[src/rtl/branch_resolve_queue.sv]
// In-order branch resolution queue: records predictions at fetch, emits registered
// training strobes on resolution, and flushes wrong-path entries on a misprediction.
module branch_resolve_queue #(
  parameter int DEPTH = 8,
  parameter int PCW   = 7,
  parameter int HW    = 7
) (
  input  logic                     clk,
  input  logic                     rst_n,
  input  logic                     enq_valid,
  input  logic [PCW-1:0]           enq_pc,
  input  logic [HW-1:0]            enq_history,
  input  logic                     enq_pred_taken,
  output logic                     enq_ready,
  input  logic                     res_valid,
  input  logic                     res_taken,
  output logic                     train_valid,
  output logic                     train_taken,
  output logic                     train_mispredicted,
  output logic [PCW-1:0]           train_pc,
  output logic [HW-1:0]            train_history,
  output logic                     flush,
  output logic [$clog2(DEPTH):0]   count,
  output logic                     underflow
);

  localparam int AW = $clog2(DEPTH);
  localparam int CW = AW + 1;

  typedef struct packed {
    logic [PCW-1:0] pc;
    logic [HW-1:0]  history;
    logic           pred_taken;
  } entry_t;

  entry_t         mem_q [DEPTH];
  logic [AW-1:0]  rd_ptr_q, rd_ptr_d, wr_ptr_q, wr_ptr_d;
  logic [CW-1:0]  count_q, count_d;
  logic           train_valid_q, train_valid_d;
  logic           train_taken_q, train_taken_d;
  logic           train_mis_q, train_mis_d;
  logic [PCW-1:0] train_pc_q, train_pc_d;
  logic [HW-1:0]  train_hist_q, train_hist_d;
  logic           flush_q, flush_d;
  logic           underflow_q, underflow_d;

  logic   enq_fire, res_fire, mis;
  entry_t head;

  assign enq_ready = (count_q != CW'(DEPTH));
  assign enq_fire  = enq_valid && enq_ready;
  assign res_fire  = res_valid && (count_q != '0);
  assign head      = mem_q[rd_ptr_q];
  assign mis       = res_taken ^ head.pred_taken;

  always_comb begin
    // NOTE: every variable gets a default first so no path leaves it unassigned (no latches).
    rd_ptr_d      = rd_ptr_q;
    wr_ptr_d      = wr_ptr_q;
    count_d       = count_q;
    train_valid_d = 1'b0;
    train_mis_d   = 1'b0;
    flush_d       = 1'b0;
    train_taken_d = train_taken_q;
    train_pc_d    = train_pc_q;
    train_hist_d  = train_hist_q;
    underflow_d   = underflow_q;

    if (enq_fire) begin
      wr_ptr_d = wr_ptr_q + AW'(1);
      count_d  = count_q + CW'(1);
    end

    if (res_fire) begin
      train_valid_d = 1'b1;
      train_taken_d = res_taken;
      train_mis_d   = mis;
      train_pc_d    = head.pc;
      train_hist_d  = head.history;
      if (mis) begin
        // Everything younger than the head is wrong-path, including a same-cycle enqueue.
        wr_ptr_d = rd_ptr_q;
        count_d  = '0;
        flush_d  = 1'b1;
      end else begin
        rd_ptr_d = rd_ptr_q + AW'(1);
        count_d  = enq_fire ? count_q : count_q - CW'(1);
      end
    end else if (res_valid) begin
      underflow_d = 1'b1;
    end
  end

  always_ff @(posedge clk or negedge rst_n) begin
    // NOTE: sequential state uses non-blocking assignments so all registers update together.
    if (!rst_n) begin
      rd_ptr_q      <= '0;
      wr_ptr_q      <= '0;
      count_q       <= '0;
      train_valid_q <= 1'b0;
      train_taken_q <= 1'b0;
      train_mis_q   <= 1'b0;
      train_pc_q    <= '0;
      train_hist_q  <= '0;
      flush_q       <= 1'b0;
      underflow_q   <= 1'b0;
    end else begin
      rd_ptr_q      <= rd_ptr_d;
      wr_ptr_q      <= wr_ptr_d;
      count_q       <= count_d;
      train_valid_q <= train_valid_d;
      train_taken_q <= train_taken_d;
      train_mis_q   <= train_mis_d;
      train_pc_q    <= train_pc_d;
      train_hist_q  <= train_hist_d;
      flush_q       <= flush_d;
      underflow_q   <= underflow_d;
    end
  end

  // NOTE: the entry storage has no reset; count and pointers alone decide which entries are live.
  always_ff @(posedge clk) begin
    if (enq_fire) mem_q[wr_ptr_q] <= '{pc: enq_pc, history: enq_history, pred_taken: enq_pred_taken};
  end

  assign train_valid        = train_valid_q;
  assign train_taken        = train_taken_q;
  assign train_mispredicted = train_mis_q;
  assign train_pc           = train_pc_q;
  assign train_history      = train_hist_q;
  assign flush              = flush_q;
  assign count              = count_q;
  assign underflow          = underflow_q;

endmodule

[config.mk]
export PLATFORM = ihp-sg13g2
export DESIGN_NAME = branch_resolve_queue
export DESIGN_NICKNAME = d
export VERILOG_FILES = /design/src/rtl/branch_resolve_queue.sv
export SDC_FILE = /design/constraint.sdc
export NUM_CORES = 1
export LEC_CHECK = 0
export CORE_MARGIN = 24
export CORE_UTILIZATION = 55
export CTS_CLUSTER_DIAMETER = 120
export DETAILED_ROUTE_END_ITERATION = 16
export DONT_BUFFER_PORTS = 1
export GPL_TIMING_DRIVEN = 1
export PLACE_DENSITY = 0.79
export SLEW_MARGIN = 20
export SYNTH_ARGS = -nofsm -noshare
export SYNTH_HDL_FRONTEND = slang
export SYNTH_SLANG_ARGS = --single-unit
[constraint.sdc]
create_clock -name clk -period 1.6 [get_ports clk]
set_input_delay 0.16 -clock clk [delete_from_list [all_inputs] [get_ports clk]]
set_output_delay 0.16 -clock clk [all_outputs]
set_load 0.01 [all_outputs]
* Yosys cells after proc, flatten, opt, wreduce, memory -nomap -nowiden
Memories as Yosys holds them, arrays and structs flattened.
Cells that the tools add are included.
** Operators by class
- Add/sub/neg operators :: 4
- Equality and inequality tests :: 2
- Muxes and demuxes :: 13
- Bitwise operators :: 3
- Reduce and logical (&&, ||, !) cells :: 7
** Operators with widths (count)
- 4-bit 2-to-1 mux :: 4
- 3-bit 2-to-1 mux :: 3
- 3-bit by 1-bit adder with 3-bit output (second input constant) :: 2
- 1-bit 2-to-1 mux :: 6
- 2-bit AND reduction :: 3
- 4-bit by 1-bit adder with 4-bit output (second input constant) :: 1
- 4-bit inequality test (second input constant) :: 1
- 4-bit nonzero test :: 1
- 4-bit by 1-bit subtractor with 4-bit output (second input constant) :: 1
- 3-bit by 2-bit inequality test with 1-bit output (second input constant) :: 1
- 1-bit logical AND :: 2
- 1-bit inverter :: 2
- 2-bit nonzero test :: 1
- 1-bit bitwise XOR :: 1
** Word-level totals
- Flip-flop bits (word level) :: 29
- RAM bits :: 120
- Input bits :: 20
- Output and inout bits :: 24
- Logic and storage cells :: 40
- Memories :: 1
** Memory list
- mem_q :: depth 8, bits a word 15, read ports 1, clocked after memory_dff 0, wr ports 1, line 36 : entry_t mem_q [DEPTH];

* Logic depth before layout (Yosys ltp)
Gate-level depths: netlist (run 1).
- Depth after elaboration :: 5
- Mapped depth :: 8
- Depth with buffers taken out :: 5

* Worst setup path after synthesis (run 1)
No wires, ideal clock.
- Path type :: reg2reg
- Start point :: register count_q[0] (netlist: count[0])
- End point :: memory mem_q[1][10] (netlist name)
- Arrival time :: 1.158 ns
- Slack :: 0.319 ns
- Stages on the path, launching flop included :: 9
- Buffers on the path :: 3
- Cell sequence :: dfrbpq_1 > buf_8 > nor3_2 > a21oi_1 > buf_8 > nand2_1 > nor3_2 > buf_8 > mux2_1
** Between the ends
- Word-level cells in the longest chain between the ends :: 4
** Ends and longest elaborated chain
- start, declared :: line 38 : logic [CW-1:0] count_q, count_d;
- start signal, assigned :: line 110 : count_q <= count_d;
- 4-bit inequality test :: line 50 : assign enq_ready = (count_q != CW'(DEPTH));
- 1-bit logical AND :: line 51 : assign enq_fire = enq_valid && enq_ready;
- 1-bit 2-to-1 mux :: line 123 : if (enq_fire) mem_q[wr_ptr_q] <= '{pc: enq_pc, history: enq_history, pred_taken: enq_pred_taken};
- 1-bit 2-to-1 mux (not written as such) :: line 123
- end, declared :: line 36
Every way passes these cells.

* Worst setup path after layout (run 1)
- Start point :: register count_q[2] (netlist: count[2])
- End point :: memory mem_q[2][9] (netlist name)
** Between the ends
- Word-level cells in the longest chain between the ends :: 4
** Ends and longest elaborated chain
- 4-bit inequality test :: line 50
- named net enq_ready :: line 14 : output logic enq_ready,
- 1-bit logical AND :: line 51
- 1-bit 2-to-1 mux :: line 123
- 1-bit 2-to-1 mux (not written as such) :: line 123
The timed path passes the listed nets, and every way through them passes these cells.

==> out/qor.txt, run 1 <==
1st-iter DRT viols: 159
Path depth of the worst reg2reg path: 6
PortBufs: 0
Top-count cell post-synth: dfrbpq_1
Int Power: 12.8 mW
PwrDens: 1100 nW/um2
Min-Delay Path Class: in2reg
Critical Path Max Stage Delay: 0.28 ns
Root buffer cell: buf_8
Area of the multi-input gates: 4510 um2
ANT nets after route: 0
Failing checks: fanout limit
Row count: 39
Primary FF master, synth: dfrbpq_1
#FFs+latches synth: 148
Mux contribution to synthesized area: 27.7%
Simple-gate area share of the yosys netlist: 4.71%
Post-synth top area cell: dfrbpq_1
Metal4 Track Usage GR: 0.136%
CTS max path bufs: 3
CTS tree: built
Detailed-router iteration count before antenna repair: 4
Worst-Skew Late Latency: 0.37 ns
Vias post-DR: 4,132
Seq/Total Area, Yosys: 58.6%
Ratio of cells with drive above 1 in the final layout: 9.50%
GR Util Metal2: 18.5%
Sw frac: 21.7%
Initial Util: 56.0%
Setup TNS: 0 ns
Yosys Warn Count: 1
Reg area: 7250 um2
Die area: 39,200 um2
Critical-path maximum fanout: 7
Number of inserted diodes: 0
Design Area, Final: 15,000 um2
Post-Syn Instances: 476
GRT Util Overall: 7.48%
Worst-path cell chain: nor3_2 -> nand2_1 -> nand2_2 -> nor4_2 -> buf_1 -> mux2_1
Num CTS Buffers: 49
Hold Path Cell Cnt: 3
Worst EP arrival: 1.67 ns
Min Tclk post-route: 1.43 ns
Startpoint types: flop
Layout net count: 684
Clock tree sinks: 148
Synth cell types: 29
DRC viols: 0
Register share of total power: 50.5%
# Max-Cap Violations: 0
P_leak: 574 nW
Reg2reg end: mem_q[2][9]
RSZ-0062 raised after global routing: false
Slew Limit Headroom: 84.1%
Syn-to-layout area delta: 20.9%
Mean area per synthesized cell: 26.0 um2
Type of the worst setup path: reg2reg
Hold endpoint: count[1]
Logic pwr share: 23.3%
Avg WL per Cell: 31.6 um
Fin. Hold Viols: 0
Worst reg2reg startpoint: count[2]
Ports: 44
Chip width: 198 um
Worst Max-Slew Pin Slew: 0.398 ns
Max-fanout violation count: 1
Critical path required time: 1.84 ns
Largest family of logic cells by synthesized area: multiplexers
Number of global-route vias before repair: 4,552
XOR/XNOR Fraction of Synth Area: 1.06%
Clock transition at the registers of the reported paths: 0.03 ns
Fmax: 700 MHz
Final period util: 89.3%
Peak VDD IR: 0.00850 V
Post-synth top area share: 58.6%
Core Area: 22,100 um2
Filler cell count: 914
Max Slew Vio Count: 0
Metal3 Use GR: 12.0%
H-tree depth: 5
Complex-gate fraction of the synthesized area: 2.95%
Initial antenna violation count: 0
Sw Pwr: 3.57 mW
Clk pwr share: 26.2%
Grt peak-use layer: Metal2
DP Area: 13,000 um2
Worst path bufs/invs: 1
Largest delay share family, worst path: simple AND/OR/NAND/NOR gates
Most area-consuming cells after synthesis: dfrbpq_1 (59%), mux2_1 (18%), mux4_1 (9.2%)
Worst-path cell with the longest stage delay: buf_1
Status: complete, but fails checks
Gp weighted congestion: 0.500
Syn Std Cell Area: 12,400 um2
First-pass GRT wire length: 33,400 um
Drt total wl: 21,300 um
DP Wirelength: 14,600 um
Tapcells inserted: 0
Largest net degree at the start of global routing: 29
Top cells by count, synth: dfrbpq_1 (148), mux2_1 (126), buf_1 (30), mux4_1 (30)
Worst Skew: 0.0153 ns
Die H: 198 um
Via-to-Cell Ratio: 6.13
Worst hold start: enq_valid
Flop-to-flop setup slack: 0.17 ns
Gr ovfl total: 0
CP Capture Type: flop
Final setup violation count: 0
Pwr Total: 16.4 mW
-- metal layers --
layer / part of all wire [%] / vias to the layer above / wire length [um]
Metal1: - / 2119 / -
Metal2: 54 / 1951 / 11600
Metal3: 44 / 62 / 9360
Metal4: 1.7 / 0 / 356
Metal5: 0 / - / 0
-- power groups by stage --
| stage | clock (mW) | combinational (mW) | sequential (mW) |
|---|---|---|---|
| finish | 4.30 | 3.83 | 8.29 |
| global route | 4.52 | 4.16 | 8.45 |
| CTS | 4.33 | 3.83 | 8.31 |
| detailed placement | 0 | 3.71 | 8.34 |
| global placement | 0 | 3.63 | 8.27 |
| floorplan | 0 | 3.36 | 7.96 |
-- cells by family (layout without fill, tap and decap cells) --
| group | Yosys count | in the layout |
|---|---|---|
| mux | 156 | 156 |
| xor+xnor | 9 | 9 |
| flops | 148 | 148 |
| simple gates | 61 | 61 |
| buf+inv | 62 | 141 |
| other cells | 1 | 120 |
| compound gates | 39 | 39 |
-- cells in the final DEF, fill, tap and decap left out, drive strengths merged --
cell type    instances
dfrbpq             148
mux2               126
tiehi              120
buf                100
mux4                30
inv                 22
dlygate4sd3         19
o21ai               18
nand2               18
a21oi               18
nor2b               14
xnor2                8
nor3                 8
nor4                 6
nand3                5
nand4                5
nand2b               2
or2                  1
nor2                 1
and2                 1
xor2                 1
a221oi               1
a22oi                1
a21o                 1
-- tightest hold or removal path, delay by kind of cell --
kind / cells / cell delay, ns
AND/OR/NAND/NOR: 3 / 0.19
-- state kept, by name, indices dropped and copies added (netlist names) --
register / cells
count: 4
flush: 1
mem_q: 120
rd_ptr_q: 3
train_history: 7
train_pc: 7
train_taken: 1
train_valid: 1
underflow: 1
wr_ptr_q: 3
-- layout make-up --
type / count / area share (%)
inverter: 10 / 0.364
timing repair buffer: 70 / 4.68
clock inverter: 12 / 0.437
clock buffer: 49 / 10.1
sequential: 148 / 48.5
tie: 120 / 5.82
multi-input combinational: 265 / 30.2
-- timing repair --
action / in CTS / in global routing
endpoints found under the setup margin: 0 / 14
setup buffers: 0 / 2
hold buffers: 19 / 0
resized for setup: 0 / 1
hold endpoints to repair: 152 / 0
-- how the worst max path moves through the flow --
stage,from,to,depth (start not counted)
floorplan,count[0],mem_q[1][10],8
global placement,count[2],mem_q[7][4],5
detailed placement,count[2],mem_q[7][4],5
CTS,count[2],mem_q[7][4],5
global route,count[2],mem_q[2][9],6
finish,count[2],mem_q[2][9],6
-- metrics by stage --
step | hold slack (ns) | instances | utilization, % | worst slack, ns
CTS | 0.0244 | 667 | 67.5 | 0.0870
finish | 0.0457 | 674 | 67.8 | 0.171
global route | 0.0137 | 674 | 67.8 | 0.0271
floorplan | 0.257 | 595 | - | 0.319
detailed placement | 0.276 | 587 | 59.0 | 0.131
global placement | 0.276 | 587 | 59.0 | 0.178
(Power assumes the default switching activity.)
==> inputs of run 2 (changes only) <==
--- a/config.mk
+++ b/config.mk
@@ -12,6 +12,7 @@
 export DONT_BUFFER_PORTS = 1
 export GPL_TIMING_DRIVEN = 1
 export PLACE_DENSITY = 0.79
+export REMOVE_ABC_BUFFERS = 1
 export SLEW_MARGIN = 20
 export SYNTH_ARGS = -nofsm -noshare
 export SYNTH_HDL_FRONTEND = slang
==> run 2 against run 1 <==
The run still ends with fanout limit unresolved; die area did not move; critical endpoint is now mem_q[1][2]; wire length fell by 1.6%; register-to-register slack got worse by 0.099 ns; setup slack got worse by 0.099 ns; non-clock buffer count unchanged; largest power group unchanged.
==> out/qor.txt, run 2 (synthesized netlist as in run 1, its figures left out) <==
Status: complete, but fails checks
Failing checks: fanout limit
Syn-to-layout area delta: 20.8% (about the same)
Via-to-Cell Ratio: 6.17 (+0.65%)
Number of inserted diodes: 0 (unchanged)
GRT Util Overall: 7.33% (-0.15 points)
CTS max path bufs: 3 (unchanged)
Worst Skew: 0.00616 ns (-0.00910 ns)
Num CTS Buffers: 49 (unchanged)
Most flops, register: mem_q
H-tree depth: 5 (unchanged)
Detailed-router iteration count before antenna repair: 4 (unchanged)
DP Wirelength: 14,900 um (+2.4%)
Critical path required time: 1.85 ns (about the same)
Most common cell after layout, fill and taps aside: dfrbpq_1
PortBufs: 0 (unchanged)
Max-fanout violation count: 1 (unchanged)
Ratio of cells with drive above 1 in the final layout: 9.50% (unchanged)
Gr ovfl total: 0 (unchanged)
Pre-CTS setup slack: 0.131 ns (-0.000173 ns)
ANT nets after route: 0 (unchanged)
Setup TNS: 0 ns (unchanged)
# Max-Cap Violations: 0 (unchanged)
Clock tree sinks: 148 (unchanged)
Final setup violation count: 0 (unchanged)
Initial antenna violation count: 0 (unchanged)
CTS tree: built
Largest net degree at the start of global routing: 29 (unchanged)
Worst EP arrival: 1.77 ns (+0.10 ns)
Startpoint types: flop
Filler cell count: 914 (unchanged)
Path depth of the worst reg2reg path: 6 (unchanged)
Die area: 39,200 um2 (unchanged)
Avg WL per Cell: 31.1 um (-1.6%)
Number of global-route vias before repair: 4,411 (-3.1%)
Peak VDD IR: 0.0193 V (+130%)
Hold Path Cell Cnt: 4 (+1)
PwrDens: 1100 nW/um2 (-0.23%)
Flop-to-flop setup slack: 0.07 ns (-0.10 ns)
Core Area: 22,100 um2 (unchanged)
Gp weighted congestion: 0.508 (+1.4%)
Initial Util: 56.0% (unchanged)
Max Slew Vio Count: 0 (unchanged)
Critical-path maximum fanout: 7 (unchanged)
Row count: 39 (unchanged)
Final period util: 95.5% (+6.2 points)
Chip width: 198 um (unchanged)
Vias post-DR: 4,159 (+0.65%)
Worst Max-Slew Pin Slew: 0.405 ns (+0.00691 ns)
Ports: 44 (unchanged)
Fin. Hold Viols: 0 (unchanged)
Min Tclk post-route: 1.53 ns (+0.0989 ns)
First-pass GRT wire length: 32,500 um (-2.7%)
PnR worst setup slack: 0.0724 ns (-0.0989 ns)
Most frequent cells in the layout: dfrbpq_1 (148), mux2_1 (126), tiehi (120), buf_1 (42), buf_8 (33)
P_leak: 573 nW (-0.17%)
Root buffer cell: buf_8
Max reg flops: 120 (unchanged)
Worst-Skew Late Latency: 0.37 ns (about the same)
DP Area: 13,000 um2 (about the same)
Tapcells inserted: 0 (unchanged)
RSZ-0062 raised after global routing: false
1st-iter DRT viols: 195 (+23%)
Fmax: 655 MHz (-6.5%)
Type of the worst setup path: reg2reg
CP Capture Type: flop
DRC viols: 0 (unchanged)
Slew Limit Headroom: 83.9% (-0.28 points)
Die H: 198 um (unchanged)
Layout net count: 684 (unchanged)
Clock transition at the registers of the reported paths: 0.02 ns (about the same)
Design Area, Final: 14,900 um2 (about the same)
Min-Delay Path Class: in2reg
Drt total wl: 20,900 um (-1.6%)
[run 2: cell count changes in the layout (fill, tap and decap cells not counted)]
| cell | before | now |
|---|---|---|
| a21oi_1 | 17 | 18 |
| a21oi_2 | 1 | 0 |
| buf_1 | 43 | 42 |
| buf_2 | 7 | 9 |
| buf_4 | 1 | 0 |
[run 2: layout make-up]
cell class / instances / area (um2) / area share [%]
Clock buffer: 49 / 1500 / 10.1
Clock inverter: 12 / 65.3 / 0.437
Inverter: 10 / 54.4 / 0.364
Multi-Input combinational cell: 265 / 4510 / 30.1
Sequential cell: 148 / 7250 / 48.5
Tie cell: 120 / 871 / 5.83
Timing Repair Buffer: 70 / 697 / 4.66
[run 2: through the flow]
stage	total power, mW	instances	util [%]	hold WS (ns)
2_1_floorplan	11.2	543	-	0.257
3_3_place_gp	11.8	588	59.0	0.277
3_5_place_dp	12.0	588	59.0	0.276
4_1_cts	16.4	668	67.5	0.0512
5_1_grt	17.0	674	67.7	0.0593
6_report	16.4	674	67.7	0.0725
[run 2: worst paths after layout]
path                                   from               end
min                               enq_valid          count[2]
max reg2reg                        count[0]       mem_q[1][2]
min reg2reg                train_history[0]  train_history[0]
max                                count[0]       mem_q[1][2]
max in group asynchronous             rst_n       wr_ptr_q[1]
min in group asynchronous             rst_n       train_pc[5]
[run 2: report_power, final]
group | internal, mW | switching [mW] | total [mW]
registers | 7.50 | 0.797 | 8.30
logic | 2.36 | 1.44 | 3.80
clock network | 2.98 | 1.29 | 4.28
[run 2: repair_timing]
action	CTS	global route
setup buffers	0	1
gates resized for setup	0	0
hold endpoints to repair	152	0
endpoints found under the setup margin	0	1
hold buffers	19	0
[run 2: critical path: stages (launching register included)]
cell and delay, ns:
dfrbpq_1 0.26, nor3_2 0.08, a21oi_1 0.27, nand2_1 0.18
nor3_2 0.15, buf_1 0.25, mux2_1 0.21
[run 2: per-layer routing]
metal	track usage (%)	part of all wire [%]	vias up	wire length (um)
Metal4	0.0680	2.0	2	426
Metal5	0	0.0096	-	2
Metal1	-	-	2125	-
Metal3	12.0	46	97	9530
Metal2	17.9	52	1935	11000
==> inputs of run 3 (changes only) <==
--- a/config.mk
+++ b/config.mk
@@ -5,6 +5,7 @@
 export SDC_FILE = /design/constraint.sdc
 export NUM_CORES = 1
 export LEC_CHECK = 0
+export ABC_AREA = 1
 export CORE_MARGIN = 24
 export CORE_UTILIZATION = 55
 export CTS_CLUSTER_DIAMETER = 120
==> run 3 against run 2 <==
The run still ends with fanout limit unresolved; critical path depth up 2; clock power barely moved; synthesized area is 0.66% higher; die area rose by 0.50%; cell area grew 1.8%; sequential cell count is the same; register-to-register slack better by 0.05 ns; critical path type unchanged.
==> out/qor.txt, run 3 <==
Status: complete, but fails checks
Failing checks: fanout limit
Worst-Skew Late Latency: 0.37 ns (about the same)
GRT Util Overall: 8.14% (+0.81 points)
Tapcells inserted: 0 (unchanged)
ANT nets after route: 0 (unchanged)
PortBufs: 0 (unchanged)
Initial antenna violation count: 0 (unchanged)
Clock tree sinks: 148 (unchanged)
Critical Path Max Stage Delay: 0.30 ns (+0.03 ns)
Ports: 44 (unchanged)
Root buffer cell: buf_8
Detailed-router iteration count before antenna repair: 5 (+1)
First-pass GRT wire length: 37,000 um (+14%)
Worst EP arrival: 1.71 ns (-0.06 ns)
Most area-consuming cells after synthesis: dfrbpq_1 (58%), o21ai_1 (10%), nand2_1 (7.3%)
Number of global-route vias before repair: 5,640 (+28%)
Number of inserted diodes: 0 (unchanged)
Top cells by count, synth: dfrbpq_1 (148), o21ai_1 (139), nand2_1 (125)
Synth cell types: 29 (unchanged)
Worst Max-Slew Pin Slew: 0.319 ns (-0.0855 ns)
Cell count after placement: 895 (+52%)
Slew Limit Headroom: 87.3% (+3.4 points)
Max Slew Vio Count: 0 (unchanged)
Critical path required time: 1.84 ns (about the same)
Clock transition at the registers of the reported paths: 0.03 ns (about the same)
Max-fanout violation count: 1 (unchanged)
Peak VDD IR: 0.0149 V (-23%)
Largest net degree at the start of global routing: 29 (unchanged)
RSZ-0062 raised after global routing: false
CTS max path bufs: 3 (unchanged)
# Max-Cap Violations: 0 (unchanged)
DRC viols: 0 (unchanged)
Worst-path cell with the longest stage delay: dfrbpq_1
CP Capture Type: flop
Core Area: 22,100 um2 (+0.32%)
Min-Delay Path Class: in2reg
Fmax: 678 MHz (+3.6%)
Chip width: 198 um (+0.25%)
Final period util: 92.2% (-3.3 points)
Syn-to-layout area delta: 22.2%
Max reg flops: 120 (unchanged)
Post-Syn Instances: 758 (+59%)
Top-count cell post-synth: dfrbpq_1
Final cell count without fillers: 975 (+45%)
Die area: 39,400 um2 (+0.50%)
Gp weighted congestion: 0.507 (about the same)
Most flops, register: mem_q
Critical-path maximum fanout: 8 (+1)
Startpoint types: flop
#FFs+latches synth: 148 (unchanged)
Layout net count: 985 (+44%)
Min Tclk post-route: 1.47 ns (-0.0529 ns)
Fin. Hold Viols: 0 (unchanged)
Via-to-Cell Ratio: 5.83 (-5.5%)
PwrDens: 1040 nW/um2 (-5.3%)
Row count: 39 (unchanged)
DP Wirelength: 16,500 um (+11%)
1st-iter DRT viols: 411 (+110%)
Num CTS Buffers: 49 (unchanged)
Final setup violation count: 0 (unchanged)
Post-synth top area cell: dfrbpq_1
Gr ovfl total: 0 (unchanged)
Most common cell after layout, fill and taps aside: dfrbpq_1
Avg WL per Cell: 24.1 um (-22%)
Die H: 198 um (+0.25%)
Primary FF master, synth: dfrbpq_1
Yosys Warn Count: 1 (unchanged)
Most frequent CP cell: buf_1
Seq/Total Area, Yosys: 58.2% (-0.38 points)
Pwr Total: 15.8 mW (-3.6%)
Syn Std Cell Area: 12,500 um2 (+0.66%)
Post-CTS Resized: 0 (unchanged)
Most frequent cells in the layout: dfrbpq_1 (148), o21ai_1 (139), nand2_1 (125), tiehi (120), inv_1 (81)
Initial Util: 56.2% (+0.19 points)
CTS tree: built
Worst Skew: 0.00559 ns (-0.000574 ns)
H-tree depth: 5 (unchanged)
Vias post-DR: 5,688 (+37%)
Drt total wl: 23,500 um (+12%)
Post-synth top area share: 58.2% (-0.38 points)
P_leak: 538 nW (-6.1%)
Type of the worst setup path: reg2reg
Worst-path cell chain: buf_1 -> buf_1 -> buf_1 -> a21oi_1 -> o21ai_1 -> nand3_1 -> nand3_1 -> o21ai_1
Ratio of cells with drive above 1 in the final layout: 9.33% (-0.16 points)
Mean area per synthesized cell: 16.4 um2 (-37%)
[run 3: timing repair]
action | 4_1_cts | 5_1_grt
hold endpoints to repair | 90 | 0
setup endpoints to repair | 0 | 0
hold buffers | 15 | 0
setup buffers | 0 | 0
[run 3: layer usage]
metal	vias up	routed length, um	GRT usage [%]
Metal5	-	5	0
Metal4	2	1090	0.215
Metal3	199	10300	12.7
Metal2	2538	12200	20.5
Metal1	2949	-	-
[run 3: cells by family after synthesis]
| family | Yosys count | share of synthesized area, % |
|---|---|---|
| buffers and inverters | 124 | 7.56 |
| other | 1 | 0.0583 |
| XOR/XNOR | 5 | 0.583 |
| AND/OR/NAND/NOR | 254 | 16.7 |
| AO/OA/AOI/OAI | 226 | 16.9 |
| flip-flops | 148 | 58.2 |
[run 3: metrics by stage]
| step | worst slack [ns] | hold WS [ns] | instance area [um2] | setup TNS, ns | util, % |
|---|---|---|---|---|---|
| 6_report | 0.125 | 0.0120 | 15200 | 0 | 68.7 |
| 5_1_grt | 0.00683 | 0.0117 | 15200 | 0 | 68.7 |
| 4_1_cts | 0.139 | 0.00384 | 15200 | 0 | 68.6 |
| 3_5_place_dp | 0.168 | 0.265 | 13400 | 0 | 60.4 |
| 3_3_place_gp | 0.211 | 0.262 | 13400 | 0 | 60.4 |
| 2_1_floorplan | -0.202 | 0.257 | 12800 | -2.82 | - |
[run 3: worst max-delay path: cells and delay by family, from the launching register on]
family	cells	cell delay [ns]
buf+inv	3	0.61
simple gates	2	0.18
compound gates	3	0.25
flops	1	0.30
[run 3: worst paths after layout]
kind / cells after the start / start / end / slack (ns)
max: 8 / rd_ptr_q[0] / train_pc[0] / 0.13
min: 2 / enq_pc[0] / mem_q[0][8] / 0.01
max reg2reg: 8 / rd_ptr_q[0] / train_pc[0] / 0.13
min reg2reg: 2 / mem_q[3][14] / mem_q[3][14] / 0.29
max in group asynchronous: 3 / rst_n / wr_ptr_q[0] / 0.75
min in group asynchronous: 2 / rst_n / underflow / 0.55
[run 3: layout make-up]
type / count / area [um2]
Timing Repair Buffer: 89 / 865
Tie cell: 120 / 871
Clock inverter: 12 / 65.3
Clock buffer: 49 / 1500
Sequential cell: 148 / 7250
Fill cell: 1028 / 6930
Multi-Input combinational cell: 485 / 4250
Inverter: 72 / 408
[run 3: power by group]
group	switching, mW	internal [mW]
Sequential	0.685	7.38
Combinational	2.20	1.24
Clock	1.30	2.98
